$ cat config.mk
export PLATFORM = asap7
export DESIGN_NAME = master_rd_sink
export DESIGN_NICKNAME = d
export VERILOG_FILES = /design/src/rtl/master_rd_sink.sv
export SDC_FILE = /design/constraint.sdc
export NUM_CORES = 1
export LEC_CHECK = 0
export ABC_AREA = 1
export BUFFER_PORTS_ARGS = -buffer_cell BUFx3_ASAP7_75t_R
export CAP_MARGIN = 0
export CORE_MARGIN = 3
export CORE_UTILIZATION = 56
export CORNER = TC
export CTS_CLUSTER_DIAMETER = 8
export CTS_CLUSTER_SIZE = 40
export DETAILED_ROUTE_END_ITERATION = 10
export GPL_ROUTABILITY_DRIVEN = 0
export PLACE_DENSITY = 0.88
export RECOVER_POWER = 50
export SLEW_MARGIN = 20
export SYNTH_ARGS = -nofsm -noshare
export SYNTH_HDL_FRONTEND = slang
export SYNTH_SLANG_ARGS = --single-unit
$ cat constraint.sdc
# times in ps, capacitances in fF
create_clock -name CLK -period 551 [get_ports CLK]
set_input_delay 0 -clock CLK [delete_from_list [all_inputs] [get_ports CLK]]
set_output_delay 0 -clock CLK [all_outputs]
set_load 2 [all_outputs]
$ cat src/rtl/master_rd_sink.sv
`default_nettype none
// ============================================================================
// Module   : master_rd_sink
// Brief    : PCI master read-path sink. Captures read data words into a FWFT
//            FIFO and tracks transfer progress across retries and disconnects.
//            Optional byte swap on capture: MASTER_RD_SINK_BSWAP_EN.
// Revision : 1.0
// ============================================================================
module master_rd_sink #(
    parameter int AW        = 4,
    parameter int LEN_W     = 8,
    parameter int AF_MARGIN = 2
) (
    input  logic             CLK,
    input  logic             reset_n,
    input  logic             start,
    input  logic [LEN_W-1:0] xfer_len,
    input  logic [31:0]      adio_out,
    input  logic             m_data,
    input  logic             m_data_vld,
    input  logic             m_addr_n,
    input  logic             m_wrdn,
    input  logic [39:0]      csr,
    output logic [31:0]      rd_data,
    output logic             rd_valid,
    input  logic             rd_ready,
    output logic             rd_af,
    output logic [LEN_W-1:0] words_rcvd,
    output logic             done,
    output logic             fatal_err,
    output logic             retry_seen,
    output logic             overflow
);

    localparam logic [AW:0] c_DEPTH  = (AW+1)'(2**AW);
    localparam logic [AW:0] c_MARGIN = (AW+1)'(AF_MARGIN);

    typedef enum logic [2:0] {
        S_IDLE  = 3'd0,
        S_ARM   = 3'd1,
        S_ADDR  = 3'd2,
        S_DATA  = 3'd3,
        S_CHECK = 3'd4,
        S_DONE  = 3'd5,
        S_ERR   = 3'd6
    } state_t;

    state_t           state_q, state_d;
    logic [LEN_W-1:0] len_q, len_d;
    logic [LEN_W-1:0] words_q, words_d;
    logic             fatal_err_q, fatal_err_d;
    logic             retry_q, retry_d;
    logic             ovf_q, ovf_d;
    logic             abort_q;
    logic             m_data_q;
    logic             af_q;
    logic [AW:0]      wptr_q, rptr_q;
    logic [31:0]      mem_q [2**AW];

    logic [AW:0]      w_count, w_count_nxt;
    logic             w_empty, w_full, w_pop, w_push, w_capture;
    logic [31:0]      w_wdata;
    logic             unused_csr;

    assign unused_csr = ^{csr[37:0]};

`ifdef MASTER_RD_SINK_BSWAP_EN
    assign w_wdata = {adio_out[7:0], adio_out[15:8], adio_out[23:16], adio_out[31:24]};
`else
    assign w_wdata = adio_out;
`endif

    assign w_count     = wptr_q - rptr_q;
    assign w_empty     = (w_count == '0);
    assign w_full      = (w_count == c_DEPTH);
    assign w_pop       = rd_ready & ~w_empty;
    assign w_capture   = (state_q == S_DATA) & m_data_vld & (words_q < len_q);
    // A pop in the same cycle frees the slot, so a full FIFO can still accept.
    assign w_push      = w_capture & (~w_full | w_pop);
    assign w_count_nxt = w_count + (AW+1)'(w_push) - (AW+1)'(w_pop);

    always_comb begin
        state_d     = state_q;
        len_d       = len_q;
        words_d     = words_q;
        fatal_err_d = fatal_err_q;
        retry_d     = retry_q;
        ovf_d       = ovf_q;

        if (w_capture) begin
            words_d = words_q + LEN_W'(1);
            if (!w_push) begin
                ovf_d = 1'b1;
            end
        end

        case (state_q)
            S_IDLE, S_ERR: begin
                if (start) begin
                    state_d     = S_ARM;
                    len_d       = (xfer_len == '0) ? LEN_W'(1) : xfer_len;
                    words_d     = '0;
                    fatal_err_d = 1'b0;
                    retry_d     = 1'b0;
                    ovf_d       = 1'b0;
                end
            end
            S_ARM: begin
                if (!m_addr_n && !m_wrdn) begin
                    state_d = S_ADDR;
                end
            end
            S_ADDR: begin
                if (m_data) begin
                    state_d = S_DATA;
                end
            end
            S_DATA: begin
                if (m_data_q && !m_data) begin
                    state_d = S_CHECK;
                end
            end
            S_CHECK: begin
                if (words_q == len_q) begin
                    state_d = S_DONE;
                end else if (abort_q) begin
                    state_d     = S_ERR;
                    fatal_err_d = 1'b1;
                end else begin
                    state_d = S_ARM;
                    retry_d = 1'b1;
                end
            end
            S_DONE:  state_d = S_IDLE;
            default: state_d = S_IDLE;
        endcase
    end

    always_ff @(posedge CLK or negedge reset_n) begin
        if (!reset_n) begin
            state_q     <= S_IDLE;
            len_q       <= '0;
            words_q     <= '0;
            fatal_err_q <= 1'b0;
            retry_q     <= 1'b0;
            ovf_q       <= 1'b0;
            abort_q     <= 1'b0;
            m_data_q    <= 1'b0;
            af_q        <= 1'b0;
            wptr_q      <= '0;
            rptr_q      <= '0;
        end else begin
            state_q     <= state_d;
            len_q       <= len_d;
            words_q     <= words_d;
            fatal_err_q <= fatal_err_d;
            retry_q     <= retry_d;
            ovf_q       <= ovf_d;
            m_data_q    <= m_data;
            af_q        <= (c_DEPTH - w_count_nxt) <= c_MARGIN;
            wptr_q      <= wptr_q + (AW+1)'(w_push);
            rptr_q      <= rptr_q + (AW+1)'(w_pop);
            // Abort status is per bus cycle: a new address phase clears it.
            if (!m_addr_n) begin
                abort_q <= 1'b0;
            end else if (m_data && (csr[39] || csr[38])) begin
                abort_q <= 1'b1;
            end
        end
    end

    always_ff @(posedge CLK) begin
        if (w_push) begin
            mem_q[wptr_q[AW-1:0]] <= w_wdata;
        end
    end

    assign rd_valid   = ~w_empty;
    assign rd_data    = w_empty ? '0 : mem_q[rptr_q[AW-1:0]];
    assign rd_af      = af_q;
    assign words_rcvd = words_q;
    assign done       = (state_q == S_DONE);
    assign fatal_err  = fatal_err_q;
    assign retry_seen = retry_q;
    assign overflow   = ovf_q;

endmodule
`default_nettype wire

Yosys cells after proc, flatten, opt, wreduce, memory -nomap -nowiden
Memory sizes are Yosys's and may differ from the RTL's.
Cells that the tools add are included.
{"block": "word_totals", "regBits": 35, "wordCells": 87, "in_bits": 88, "ram_bits": 512, "memories": 1, "out_inout_bits": 46}
{"name": "mem_q", "words": 16, "word_bits": 32, "rd": 1, "rd_clocked_by_memory_dff": 0, "write_ports": 1, "line_no": "58", "source": "logic [31:0] mem_q [2**AW];"}
{"block": "op_classes", "n_reduce_logical": 16, "bitwise": 7, "eq_ne": 16, "n_lt_le_gt_ge": 2, "addsub": 7, "muxes": 27}
{"op": "$mux W32", "n": 1}
{"op": "$mux W8", "n": 4}
{"op": "$mux W3", "n": 6}
{"op": "$add A5 B1 Y5", "n": 3}
{"op": "$pmux W3 S5", "n": 1}
{"op": "$mux W1", "n": 13}
{"op": "$ne A2 B2 Y1 const B", "n": 6}
{"op": "$reduce_and A4 Y1", "n": 3}
{"op": "$eq A3 B3 Y1 const B", "n": 3}
{"op": "$add A8 B1 Y8 const B", "n": 1}
{"op": "$eq A8 B8 Y1", "n": 1}
{"op": "$logic_not A8 Y1", "n": 1}
{"op": "$lt A8 B8 Y1", "n": 1}
{"op": "$eq A3 B2 Y1 const B", "n": 2}
{"op": "$eq A5 B5 Y1 const B", "n": 1}
{"op": "$le A5 B2 Y1 const B", "n": 1}
{"op": "$logic_not A5 Y1", "n": 1}
{"op": "$sub A5 B1 Y5", "n": 1}
{"op": "$sub A5 B5 Y5", "n": 1}
{"op": "$sub A5 B5 Y5 const A", "n": 1}
{"op": "$and A1 B1 Y1", "n": 4}
{"op": "$ne A2 B1 Y1 const B", "n": 2}
{"op": "$pmux W1 S2", "n": 2}
{"op": "$eq A3 B1 Y1 const B", "n": 1}
{"op": "9 further kinds", "n": 14}

Depth between registers and ports, before layout
Gate-level depths: netlist of the first run.
{"block": "logic_depth", "ltp_word": 10, "ltp_mapped": 15, "depth_no_buf": 13}

Least setup slack after synthesis of the first run
Ideal clock, no wire load.
{"block": "synth_timing", "path_kind": "register -> register", "startpoint": "reg rptr_q[1]", "endpoint": "mem mem_q[15][10]", "t_arrival_ps": 470.1, "t_required_ps": 530.1, "path_stages_with_launch": 16, "synth_period_minus_slack_ps": 491.0, "n_path_buf": 4, "setup_time_ps": 20.9, "path_slack_ps": 60.0, "path_cell_list": "DFFASRHQNx1 -> BUFx2 -> INVx2 -> BUFx2 -> BUFx2 -> FAx1 -> XOR2x2 -> AOI21x1 -> NAND2x2 -> INVx1 -> AOI21x1 -> NAND2x1 -> NOR2x1 -> NAND2x1 -> BUFx6f -> OAI21x1"}
{"block": "synth_via", "elab_chain_len": 8, "elab_cells_between_ends": 10, "cone_classes": "1 x add/sub; 1 x eq/ne; 2 x mux; 5 x bitwise; 1 x reduce/logical"}
{"item": "start: declaration", "line_no": "57", "source": "logic [AW:0] wptr_q, rptr_q;"}
{"item": "start signal: assignment", "line_no": "162", "source": "rptr_q <= rptr_q + (AW+1)'(w_pop);"}
{"item": "$sub A5 B5 Y5 (*)", "line_no": "73", "source": "assign w_count = wptr_q - rptr_q;"}
{"item": "$logic_not A5 Y1", "line_no": "74", "source": "assign w_empty = (w_count == '0);"}
{"item": "$not A1 Y1", "line_no": "76", "source": "assign w_pop = rd_ready & ~w_empty;"}
{"item": "$and A1 B1 Y1", "line_no": "76"}
{"item": "$or A1 B1 Y1 (*)", "line_no": "79", "source": "assign w_push = w_capture & (~w_full | w_pop);"}
{"item": "$and A1 B1 Y1 (*)", "line_no": "79"}
{"item": "$mux W1 (*)", "line_no": "173", "source": "if (w_push) begin"}
{"item": "$mux W1 (not written as such) (*)", "line_no": "174", "source": "mem_q[wptr_q[AW-1:0]] <= w_wdata;"}
{"item": "end: declaration", "line_no": "58"}
Every way passes the cells marked *; elsewhere a longest branch is shown, timed or not.

Worst setup path after layout of the first run
{"block": "layout_timing", "startpoint": "reg rptr_q[0]", "endpoint": "out rd_data[6]"}
{"block": "layout_via", "elab_chain_len": 3, "elab_cells_between_ends": 4, "cone_classes": "1 x add/sub; 1 x mux; 1 x reduce/logical; 1 x memory"}
{"item": "$sub A5 B5 Y5", "line_no": "73"}
{"item": "$logic_not A5 Y1", "line_no": "74"}
{"item": "$mux W32 (*)", "line_no": "179", "source": "assign rd_data = w_empty ? '0 : mem_q[rptr_q[AW-1:0]];"}
{"item": "end: declaration", "line_no": "24", "source": "output logic [31:0] rd_data,"}
Marked as above.

==> impl_metrics.py, run 1 <==
metrics = {
    "global_route": {
        "wire_length_of_the_first_global_routing_pass_um": 14510,
        "first_global_vias": 27040,
        "global_route.overflow_total": 0,
        "groute.usage.overall": 0.09888,
        "pin_count_of_the_biggest_net_entering_global_routing": 184,
    },
    "sta": {
        "min_period_ps": 571.2,
        "hold_vio_cnt_final": 0,
        "achievable-frequency_mhz": 1751,
        "unrepaired_setup_endpoints_after_global_routing": "no",
        "worst_clock_skew_ps": 10.63,
        "worst_slew_pin_slew_ps": 331.3,
        "final_critical_path_setup_slack_ps": -20.22,
        "final_max_slew_viol_count": 18,
        "finalSetupViolCount": 7,
        "post-route-period-util": 1.037,
        "relSlewSlack": -0.03536,
    },
    "layout": {
        "share_of_layout_cells_above_drive_strength_1": 0.1228,
        "layout.filler_cells": 3427,
        "post_layout_nonfiller_instances": 3760,
        "n_antenna_cell": 0,
        "fin_nets": 3573,
        "area.growth.synth_to_final_pct": 8.195,
    },
    "die": {
        "chipWidth_um": 33.28,
        "core-area_um2": 734.8,
        "die-height_um": 33.28,
        "ioPinCount": 134,
        "die_area_um2": 1107,
        "row_count": 100,
        "initial_core_util": 0.5671,
    },
    "worst_setup_path": {
        "timing.critical_path.max_delay_family": "buffers and inverters",
        "reg2reg_from": "wptr_q[1]",
        "maximum_fanout_along_the_worst_path": 95,
        "worst_path_largest_cell_delay_ps": 80,
        "critical_path.startpoint": "rptr_q[0]",
        "timing.critical_path.arrival_ps": 571,
        "timing.critical_path.from_type": "flip-flop",
        "cp_num_buf_inv": 5,
        "cp-end-kind": "output pin",
        "critical-path-top-cell-by-count": "AO21x1_ASAP7_75t_R",
        "crit_required_ps": 551,
        "crit_chain": "INVx6 -> BUFx6f -> BUFx24 -> BUFx6f -> AO21x1 -> AO21x1 -> AO21x1 -> AO21x1 -> AOI21x1 -> BUFx3",
        "path_class": "reg -> out",
        "cp_slowest_cell": "DFFASRHQNx1_ASAP7_75t_R",
    },
    "route": {
        "drtIter0Drc": 610,
        "detail_route.wirelength.m2_um": 3035,
        "avgRoutedWirePerCell_um": 2.516,
        "m3_wirelength_um": 4742,
        "drc": 0,
        "detailedRoute.firstPassIterationCount": 4,
        "vias_per_cell": 8.039,
        "drt-total-wl_um": 9461,
        "antenna_violating_nets_post_route": 0,
        "route.vias.total": 30230,
        "wl_m4_um": 1475,
    },
    "synthesis": {
        "post-synth-top-count-cell": "OAI21x1_ASAP7_75t_R",
        "ys_warn_count": 1,
        "syn_area_um2": 416.7,
        "synthArstFlopShare": 0.06399,
        "synth_sequential_area_ratio": 0.3901,
        "post_synth_num_cell_types": 30,
        "synth_commonest_cells": "OAI21x1_ASAP7_75t_R (1,033), AO21x1_ASAP7_75t_R (718), INVx1_ASAP7_75t_R (586), DFFHQNx1_ASAP7_75t_R (512), BUFx2_ASAP7_75t_R (282)",
        "avgSynthCellArea_um2": 0.1226,
        "synth_top_area_share": 0.3583,
        "netlist_instances": 3400,
        "synth_ff_type": "DFFHQNx1_ASAP7_75t_R",
        "dominant_cells_by_area_after_synthesis": "DFFHQNx1_ASAP7_75t_R (36%), OAI21x1_ASAP7_75t_R (29%), AO21x1_ASAP7_75t_R (15%)",
        "synth_seq_cells": 547,
        "netlist.top_cell.by_area": "DFFHQNx1_ASAP7_75t_R",
    },
    "clock_network": {
        "insertion_delay_ps": 107,
        "clkTransAtPathRegs_ps": 21,
        "max-clock-path-buffers": 3,
        "cts-buffers-inserted": 31,
        "cts.htree.levels": 1,
        "clock-sinks": 547,
        "tritoncts": "done",
        "clk_root_buffer_cell": "BUFx8_ASAP7_75t_R",
    },
    "hold_path": {
        "hold_class": "in -> reg",
        "timing.hold.worst.start": "adio_out[20]",
    },
    "run_status": {
        "run_status": "complete, but fails checks",
        "failed_checks": "max-slew violations, negative setup slack",
    },
    "power_and_ir_drop": {
        "sequentialPowerShare": 0.348,
        "comb_pwr_share": 0.499,
        "internal_power_mw": 3.693,
        "leakagePower_nw": 401.1,
        "switching_share": 0.4178,
        "vdd_ir_max_mv": 7.519,
        "cellPowerDensity_nw_per_um2": 14070,
        "clkPwrFrac": 0.154,
        "total_switching_power_mw": 2.650,
        "totalPowerFinal_mw": 6.344,
    },
    "place": {
        "portBuffers": 95,
        "dp_hpwl_um": 5122,
        "dp_cells": 3542,
    },
    "job": {
        "maxCapViolCount": 0,
    },
}
-- metrics by stage --
stage | TNS, ps | hold slack [ps] | instance area (um2) | util | worst slack, ps
floorplan | 0 | -21.16 | 418.2 | - | 60.02
global placement | 0 | 8.373 | 420.1 | 0.5716 | 47.01
detailed placement | 0 | 8.516 | 420.1 | 0.5716 | 41.93
CTS | 0 | 0.1623 | 449.9 | 0.6122 | 4.183
global route | 0 | 4.516 | 450.8 | 0.6135 | 3.640
finish | -72.87 | 6.229 | 450.8 | 0.6135 | -20.22
-- cell usage in the layout, fill, tap and decap left out, drive strengths merged --
master     instances
AND2               4
AND3              11
AO21             718
AO32               1
AOI21             42
AOI22              2
BUF              357
CKINVDC           20
DFFASRHQN         35
DFFHQN           512
FA                 1
INV              599
MAJ                1
NAND2             44
NAND3              9
NOR2              42
NOR3               3
OA21              10
OA211              1
OAI21           1033
OR3                6
OR4                2
TIEHI             35
XNOR2              2
XOR2              19
-- cells by family after synthesis --
kind of cell,Yosys count,share of synthesized area
other,1,0.0001050
xor gates and xnor gates,21,0.008083
DFF,547,0.3901
buffers and inverters,901,0.1178
AOI/OAI and AO/OA,1807,0.4554
adders and majority gates,2,0.0008048
and+or+nand+nor,121,0.02771
-- power groups by stage --
stage / Sequential (mW) / Clock (mW) / Combinational [mW]
after floorplan: 2.22 / 0 / 2.68
after global placement: 2.25 / 0 / 3.03
after detailed placement: 2.26 / 0 / 3.07
after CTS: 2.21 / 0.973 / 3.13
after global routing: 2.23 / 1.01 / 3.31
final: 2.21 / 0.976 / 3.16
-- state kept, by name (all words and copies together), names as in the netlist --
signal,flops
overflow,1
rd_af,1
rptr_q,5
retry_seen,1
m_data_q,1
abort_q,1
len_q,8
state_q,3
fatal_err,1
words_rcvd,8
mem_q,512
wptr_q,5
-- layout make-up --
class	instances	area, um2	share of cell area
tie	35	1.531	0.003396
clock inverter	26	8.427	0.01869
clock buffer	32	9.944	0.02206
tap	251	7.319	0.01623
inverter	593	26.29	0.05831
multi-input combinational	1951	205.1	0.4548
sequential	547	162.6	0.3606
timing repair buffer	325	29.71	0.06591
-- worst min-delay path: stages --
cell	delay, ps
BUFx2_ASAP7_75t_R	15
BUFx3_ASAP7_75t_R	20
INVx1_ASAP7_75t_R	72
OAI21x1_ASAP7_75t_R	19
-- timing repair --
item	CTS	global route
resized for setup	2	4
setup buffers	2	0
endpoints found under the setup margin	25	16
hold endpoints to repair	579	2
hold buffers	153	1
-- worst paths after layout --
check / cells past startpoint / slack [ps] / endpoint
setup / recovery: 10 / -20 / rd_data[6]
hold / removal: 4 / 6 / mem_q[15][20]
setup reg to reg: 11 / 15 / mem_q[7][5]
hold reg to reg: 3 / 61 / mem_q[3][30]
max in group asynchronous: 7 / 487 / wptr_q[1]
min in group asynchronous: 7 / 21 / len_q[7]
-- layer usage --
layer | part of all wire | up-vias | GRT usage
M1 | - | 11300 | -
M5 | 0.022 | 4 | 0.01364
M6 | 0 | 2 | 0
M3 | 0.50 | 2461 | 0.2096
M4 | 0.16 | 176 | 0.01962
M2 | 0.32 | 16290 | 0.2339
M7 | 0.00032 | - | 0
Note: power is estimated with default switching activity, not from simulation.
==> run 2, diff against run 1 <==
--- a/config.mk
+++ b/config.mk
@@ -16,5 +16,5 @@
 export DETAILED_ROUTE_END_ITERATION = 10
 export GPL_ROUTABILITY_DRIVEN = 0
-export PLACE_DENSITY = 0.88
+export PLACE_DENSITY = 0.9
 export RECOVER_POWER = 50
 export SLEW_MARGIN = 20
==> constraint.sdc (replaced) <==
# times in ps, capacitances in fF
create_clock -name CLK -period 505 [get_ports CLK]
set_input_delay 25.25 -clock CLK [delete_from_list [all_inputs] [get_ports CLK]]
set_output_delay 25.25 -clock CLK [all_outputs]
set_load 2 [all_outputs]
==> run 2 against run 1 <==
Compared with the run above:
- the run still ends with max-slew violations, negative setup slack unresolved
- global-route usage increased by 0.19 points
- largest power group unchanged
- via count is 0.92% higher
- utilization is 0.22 points lower
- clock skew up 0.86 ps
- largest cell class unchanged
- combinational power is 13% higher
- cell count is 1.4% lower
- setup slack worse by 110 ps
- cell area is 0.36% lower
- sequential share of layout area increased by 0.13 points
- highest routed layer is now M5
- flip-flop and latch count is the same
- critical path depth fell by 3
- sequential power grew 9%
==> impl_metrics.py, run 2 (synthesis gave the netlist of run 1 again) <==
metrics = {
    "run_status": {
        "run_status": "complete, but fails checks",
        "failed_checks": "max-slew violations, negative setup slack",
    },
    "worst_setup_path": {
        "critical_path.startpoint": "rptr_q[1]",
        "reg2reg_path_depth": 13,
        "timing.critical_path.arrival_ps": 610,
        "critical-path-top-cell-by-count": "AO21x1_ASAP7_75t_R",
        "critPathCapture": "rd_data[2]",
        "crit_required_ps": 480,
        "worst_reg2reg_endpoint": "mem_q[2][31]",
        "crit_chain": "BUFx10 -> AO21x1 -> AO21x1 -> AO21x1 -> AO21x1 -> AOI21x1 -> BUFx3",
        "cp-end-kind": "output pin",
        "maximum_fanout_along_the_worst_path": 130,
        "path_class": "reg -> out",
        "worst_path_largest_cell_delay_ps": 82,
        "timing.critical_path.from_type": "flip-flop",
        "timing.reg2reg.setup_slack_ps": -81,
        "reg2reg_from": "rptr_q[0]",
        "cp_slowest_cell": "DFFASRHQNx1_ASAP7_75t_R",
    },
    "clock_network": {
        "clkTransAtPathRegs_ps": 24,
        "tritoncts": "done",
        "cts.htree.levels": 1,
        "cts-buffers-inserted": 31,
        "clock-sinks": 547,
        "insertion_delay_ps": 109,
        "clk_root_buffer_cell": "BUFx8_ASAP7_75t_R",
        "max-clock-path-buffers": 3,
    },
    "route": {
        "vias_per_cell": 8.230,
        "avgRoutedWirePerCell_um": 2.650,
        "route.vias.total": 30510,
        "drtIter0Drc": 706,
        "antenna_violating_nets_post_route": 0,
        "drc": 0,
        "drt-total-wl_um": 9824,
        "detailedRoute.firstPassIterationCount": 5,
    },
    "global_route": {
        "groute.usage.overall": 0.1007,
        "wire_length_of_the_first_global_routing_pass_um": 14700,
        "pin_count_of_the_biggest_net_entering_global_routing": 149,
        "first_global_vias": 27020,
        "global_route.overflow_total": 0,
    },
    "sta": {
        "final_critical_path_setup_slack_ps": -130.1,
        "hold_vio_cnt_final": 0,
        "fin_hold_ws_ps": 2.003,
        "final_max_slew_viol_count": 142,
        "worst_slew_pin_slew_ps": 582.6,
        "worst_clock_skew_ps": 11.49,
        "post-route-period-util": 1.258,
        "achievable-frequency_mhz": 1575,
        "relSlewSlack": -0.8206,
        "finalSetupViolCount": 128,
        "min_period_ps": 635.1,
    },
    "layout": {
        "largest_register_ff_count": 512,
        "n_antenna_cell": 0,
        "area.growth.synth_to_final_pct": 7.806,
        "share_of_layout_cells_above_drive_strength_1": 0.1108,
        "most-common-layout-cells": "OAI21x1_ASAP7_75t_R (1,033), AO21x1_ASAP7_75t_R (718), INVx1_ASAP7_75t_R (580)",
        "layout.cells.most_common": "OAI21x1_ASAP7_75t_R",
        "fin_nets": 3520,
    },
    "die": {
        "die_area_um2": 1107,
        "chipWidth_um": 33.28,
        "core-area_um2": 734.8,
        "initial_core_util": 0.5671,
        "die-height_um": 33.28,
        "ioPinCount": 134,
        "row_count": 100,
    },
    "job": {
        "maxCapViolCount": 0,
    },
    "place": {
        "dp_hpwl_um": 5225,
        "portBuffers": 95,
        "preCtsSetupSlack_ps": 26.50,
    },
    "hold_path": {
        "hold_class": "in -> reg",
    },
    "power_and_ir_drop": {
        "vdd_ir_max_mv": 10.35,
        "leakagePower_nw": 405.4,
        "cellPowerDensity_nw_per_um2": 15690,
    },
}
run 2: changes by cell type in the layout (fill, tap and decap cells not counted), sizes merged:
cell | previous run | this run
INV | 599 | 600
CKINVDC | 20 | 19
BUF | 357 | 304
run 2: how the worst min path moves through the flow:
| stage | cells past startpoint | to | slack, ps | startpoint |
|---|---|---|---|---|
| finish | 3 | mem_q[13][22] | 2 | adio_out[22] |
| global route | 3 | mem_q[13][14] | 2 | adio_out[14] |
| CTS | 6 | len_q[5] | 0.3 | xfer_len[5] |
| detailed placement | 1 | m_data_q | 34 | m_data |
| global placement | 1 | m_data_q | 34 | m_data |
| floorplan | 0 | abort_q | 4 | reset_n |
run 2: metal layers:
layer	wire [um]	share of wire	up-vias	global-route usage
M4	1670	0.17	193	0.02387
M6	0	0	0	0
M2	2969	0.30	16490	0.2315
M7	0	0	-	0
M1	-	-	11190	-
M3	4982	0.51	2634	0.2166
M5	202	0.021	0	0.01332
run 2: final cells by class:
cell class | instances | area, um2
clock inverter | 26 | 8.486
timing repair buffer | 272 | 28.07
tap | 251 | 7.319
clock buffer | 32 | 9.710
sequential | 547 | 162.6
tie | 35 | 1.531
fill | 3350 | 285.6
multi-input combinational | 1951 | 205.2
inverter | 593 | 26.36
run 2: repair_timing:
item                                    4_1_cts  5_1_grt
hold endpoints to repair                    214        0
pin swaps                                     1        9
endpoints found under the setup margin       27      186
gates cloned                                  1        8
hold buffers                                 81        0
resized for setup                            15       18
setup buffers                                 0        5
run 2: where the power goes:
part | switching, mW | internal [mW]
registers | 0.263 | 2.14
logic | 2.09 | 1.48
clock network | 0.590 | 0.479
total | 2.95 | 4.10
run 2: through the flow:
stage               area, um2    util  power, mW  std cells  setup TNS (ps)
floorplan               418.2       -      5.351       3434               0
global placement        421.3  0.5734      5.773       3554               0
detailed placement      421.3  0.5734      5.823       3554               0
CTS                     446.3  0.6073      6.893       3694         -0.5522
global route            449.2  0.6113      7.221       3707           -5338
finish                  449.2  0.6113      7.046       3707           -6472
run 2: critical path: cells and delay by family, from the launching register on:
kind                   cells  cell delay [ps]
flip-flops                 1               82
AO/OA/AOI/OAI              5              166
buffers and inverters      2               72
==> run 3, diff against run 2 <==
CTS_BUF_LIST = BUFx4_ASAP7_75t_R BUFx8_ASAP7_75t_R BUFx16f_ASAP7_75t_R   (was default)
==> run 3 against run 2 <==
Compared with the run above:
- clock power is essentially flat
- the flow still finishes with violations (max-slew violations, negative setup slack)
- setup slack improved by 94 ps
- critical path type unchanged
- flip-flop and latch count stayed put
- cell count is 0.43% higher
==> impl_metrics.py, run 3 (synthesis gave the netlist of run 1 again) <==
metrics = {
    "hold_path": {
        "timing.hold.worst_path_depth": 3,
        "timing.hold.worst.start": "adio_out[22]",
        "timing.hold.worst_endpoint": "mem_q[13][22]",
        "hold_class": "in -> reg",
    },
    "route": {
        "antenna_violating_nets_post_route": 0,
        "detail_route.wirelength.m2_um": 3017,
        "m3_wirelength_um": 5073,
        "avgRoutedWirePerCell_um": 2.703,
        "drtIter0Drc": 657,
        "detailedRoute.firstPassIterationCount": 5,
        "vias_per_cell": 8.298,
        "wl_m4_um": 1745,
        "drt-total-wl_um": 10060,
        "route.vias.total": 30900,
        "drc": 0,
    },
    "clock_network": {
        "cts-buffers-inserted": 31,
        "clkTransAtPathRegs_ps": 25,
        "clock-sinks": 547,
        "clk_root_buffer_cell": "BUFx8_ASAP7_75t_R",
        "max-clock-path-buffers": 3,
        "tritoncts": "done",
        "cts.htree.levels": 1,
        "insertion_delay_ps": 110,
    },
    "job": {
        "maxCapViolCount": 0,
    },
    "global_route": {
        "pin_count_of_the_biggest_net_entering_global_routing": 149,
        "global_route.overflow_total": 0,
        "wire_length_of_the_first_global_routing_pass_um": 14700,
        "groute.usage.overall": 0.1008,
        "first_global_vias": 26990,
    },
    "layout": {
        "postLayoutCoreUtil": 0.6152,
        "layout.filler_cells": 3311,
        "most-common-layout-cells": "OAI21x1_ASAP7_75t_R (1,033), AO21x1_ASAP7_75t_R (718), INVx1_ASAP7_75t_R (580)",
        "share_of_layout_cells_above_drive_strength_1": 0.1152,
        "layout.cells.most_common": "OAI21x1_ASAP7_75t_R",
        "ff_latch_area_um2": 162.6,
        "fin_nets": 3536,
        "area.growth.synth_to_final_pct": 8.488,
        "largest_register_ff_count": 512,
        "n_antenna_cell": 0,
        "multiInputGateArea_um2": 205.2,
    },
    "sta": {
        "relSlewSlack": -0.1003,
        "achievable-frequency_mhz": 1847,
        "min_period_ps": 541.4,
        "post-route-period-util": 1.072,
        "worst_slew_pin_slew_ps": 352.1,
        "final_critical_path_setup_slack_ps": -36.42,
        "final_max_slew_viol_count": 35,
        "hold_vio_cnt_final": 0,
        "finalSetupViolCount": 45,
        "worst_clock_skew_ps": 12.11,
    },
    "die": {
        "row_count": 100,
        "die_area_um2": 1107,
        "chipWidth_um": 33.28,
        "core-area_um2": 734.8,
        "ioPinCount": 134,
        "initial_core_util": 0.5671,
        "die-height_um": 33.28,
    },
    "worst_setup_path": {
        "maximum_fanout_along_the_worst_path": 130,
        "reg2reg_path_depth": 13,
        "reg2reg_from": "rptr_q[0]",
        "worst_reg2reg_endpoint": "mem_q[14][6]",
        "crit_required_ps": 480,
        "timing.critical_path.from_type": "flip-flop",
        "timing.reg2reg.setup_slack_ps": -11,
        "cp-end-kind": "output pin",
        "path_class": "reg -> out",
        "timing.critical_path.arrival_ps": 516,
    },
    "place": {
        "dp_hpwl_um": 5225,
        "portBuffers": 95,
        "preCtsSetupSlack_ps": 26.50,
    },
    "run_status": {
        "run_status": "complete, but fails checks",
        "failed_checks": "max-slew violations, negative setup slack",
    },
    "power_and_ir_drop": {
        "cellPowerDensity_nw_per_um2": 15730,
        "vdd_ir_max_mv": 10.40,
        "leakagePower_nw": 409.7,
    },
}
run 3: final cells by class:
type,count,share of cell area
Clock buffer,31,0.02103
Clock inverter,27,0.01890
Inverter,593,0.05831
Multi-Input combinational cell,1951,0.4540
Sequential cell,547,0.3596
Tap cell,251,0.01619
Tie cell,35,0.003386
Timing Repair Buffer,288,0.06857
run 3: worst max path at each step:
stage               slack, ps  cells after the start      start             to
finish                    -36                      7  rptr_q[1]     rd_data[5]
global route              -40                      8  rptr_q[0]     rd_data[5]
CTS                      -0.6                     12  rptr_q[0]    rd_data[30]
detailed placement         26                     14  rptr_q[0]    mem_q[8][8]
global placement           30                     14  rptr_q[0]   mem_q[2][31]
floorplan                  14                     15  rptr_q[1]  mem_q[15][10]
run 3: repair_timing:
item,CTS,global route
resized for setup,15,31
pin swaps,1,11
cloned,1,14
hold buffers,81,0
setup buffers,0,15
endpoints found under the setup margin,27,186
endpoints found under the hold margin,214,0
run 3: per-layer routing:
metal | vias up | global-route usage | share of wire
M1 | 11220 | - | -
M2 | 16630 | 0.2309 | 0.30
M6 | 0 | 0 | 0.00040
M5 | 12 | 0.01332 | 0.022
M3 | 2811 | 0.2166 | 0.50
M4 | 218 | 0.02456 | 0.17
M7 | - | 0 | 0
run 3: worst max-delay path, stage by stage (launching register included):
cell and delay, ps:
DFFASRHQNx1_ASAP7_75t_R 82, BUFx10_ASAP7_75t_R 47, AO21x1_ASAP7_75t_R 59, AO21x1_ASAP7_75t_R 25
AO21x1_ASAP7_75t_R 22, AO21x1_ASAP7_75t_R 24, AOI21x1_ASAP7_75t_R 18, BUFx3_ASAP7_75t_R 24
run 3: power breakdown:
part           switching (mW)  total [mW]  leakage [nW]  internal, mW
registers               0.265        2.40           120          2.14
clock network           0.592        1.06          22.2         0.471
logic                    2.12        3.64           268          1.52
run 3: metrics by stage:
stage          cells  hold WS, ps  instance area (um2)  power (mW)  TNS [ps]
3_3_place_gp    3554        33.58                421.3       5.773         0
6_report        3723        1.794                452.1       7.110    -617.1
3_5_place_dp    3554        33.80                421.3       5.823         0
5_1_grt         3723        1.262                452.1       7.313     -1786
2_1_floorplan   3434        4.087                418.2       5.351         0
4_1_cts         3694       0.2686                446.1       6.886   -0.5522
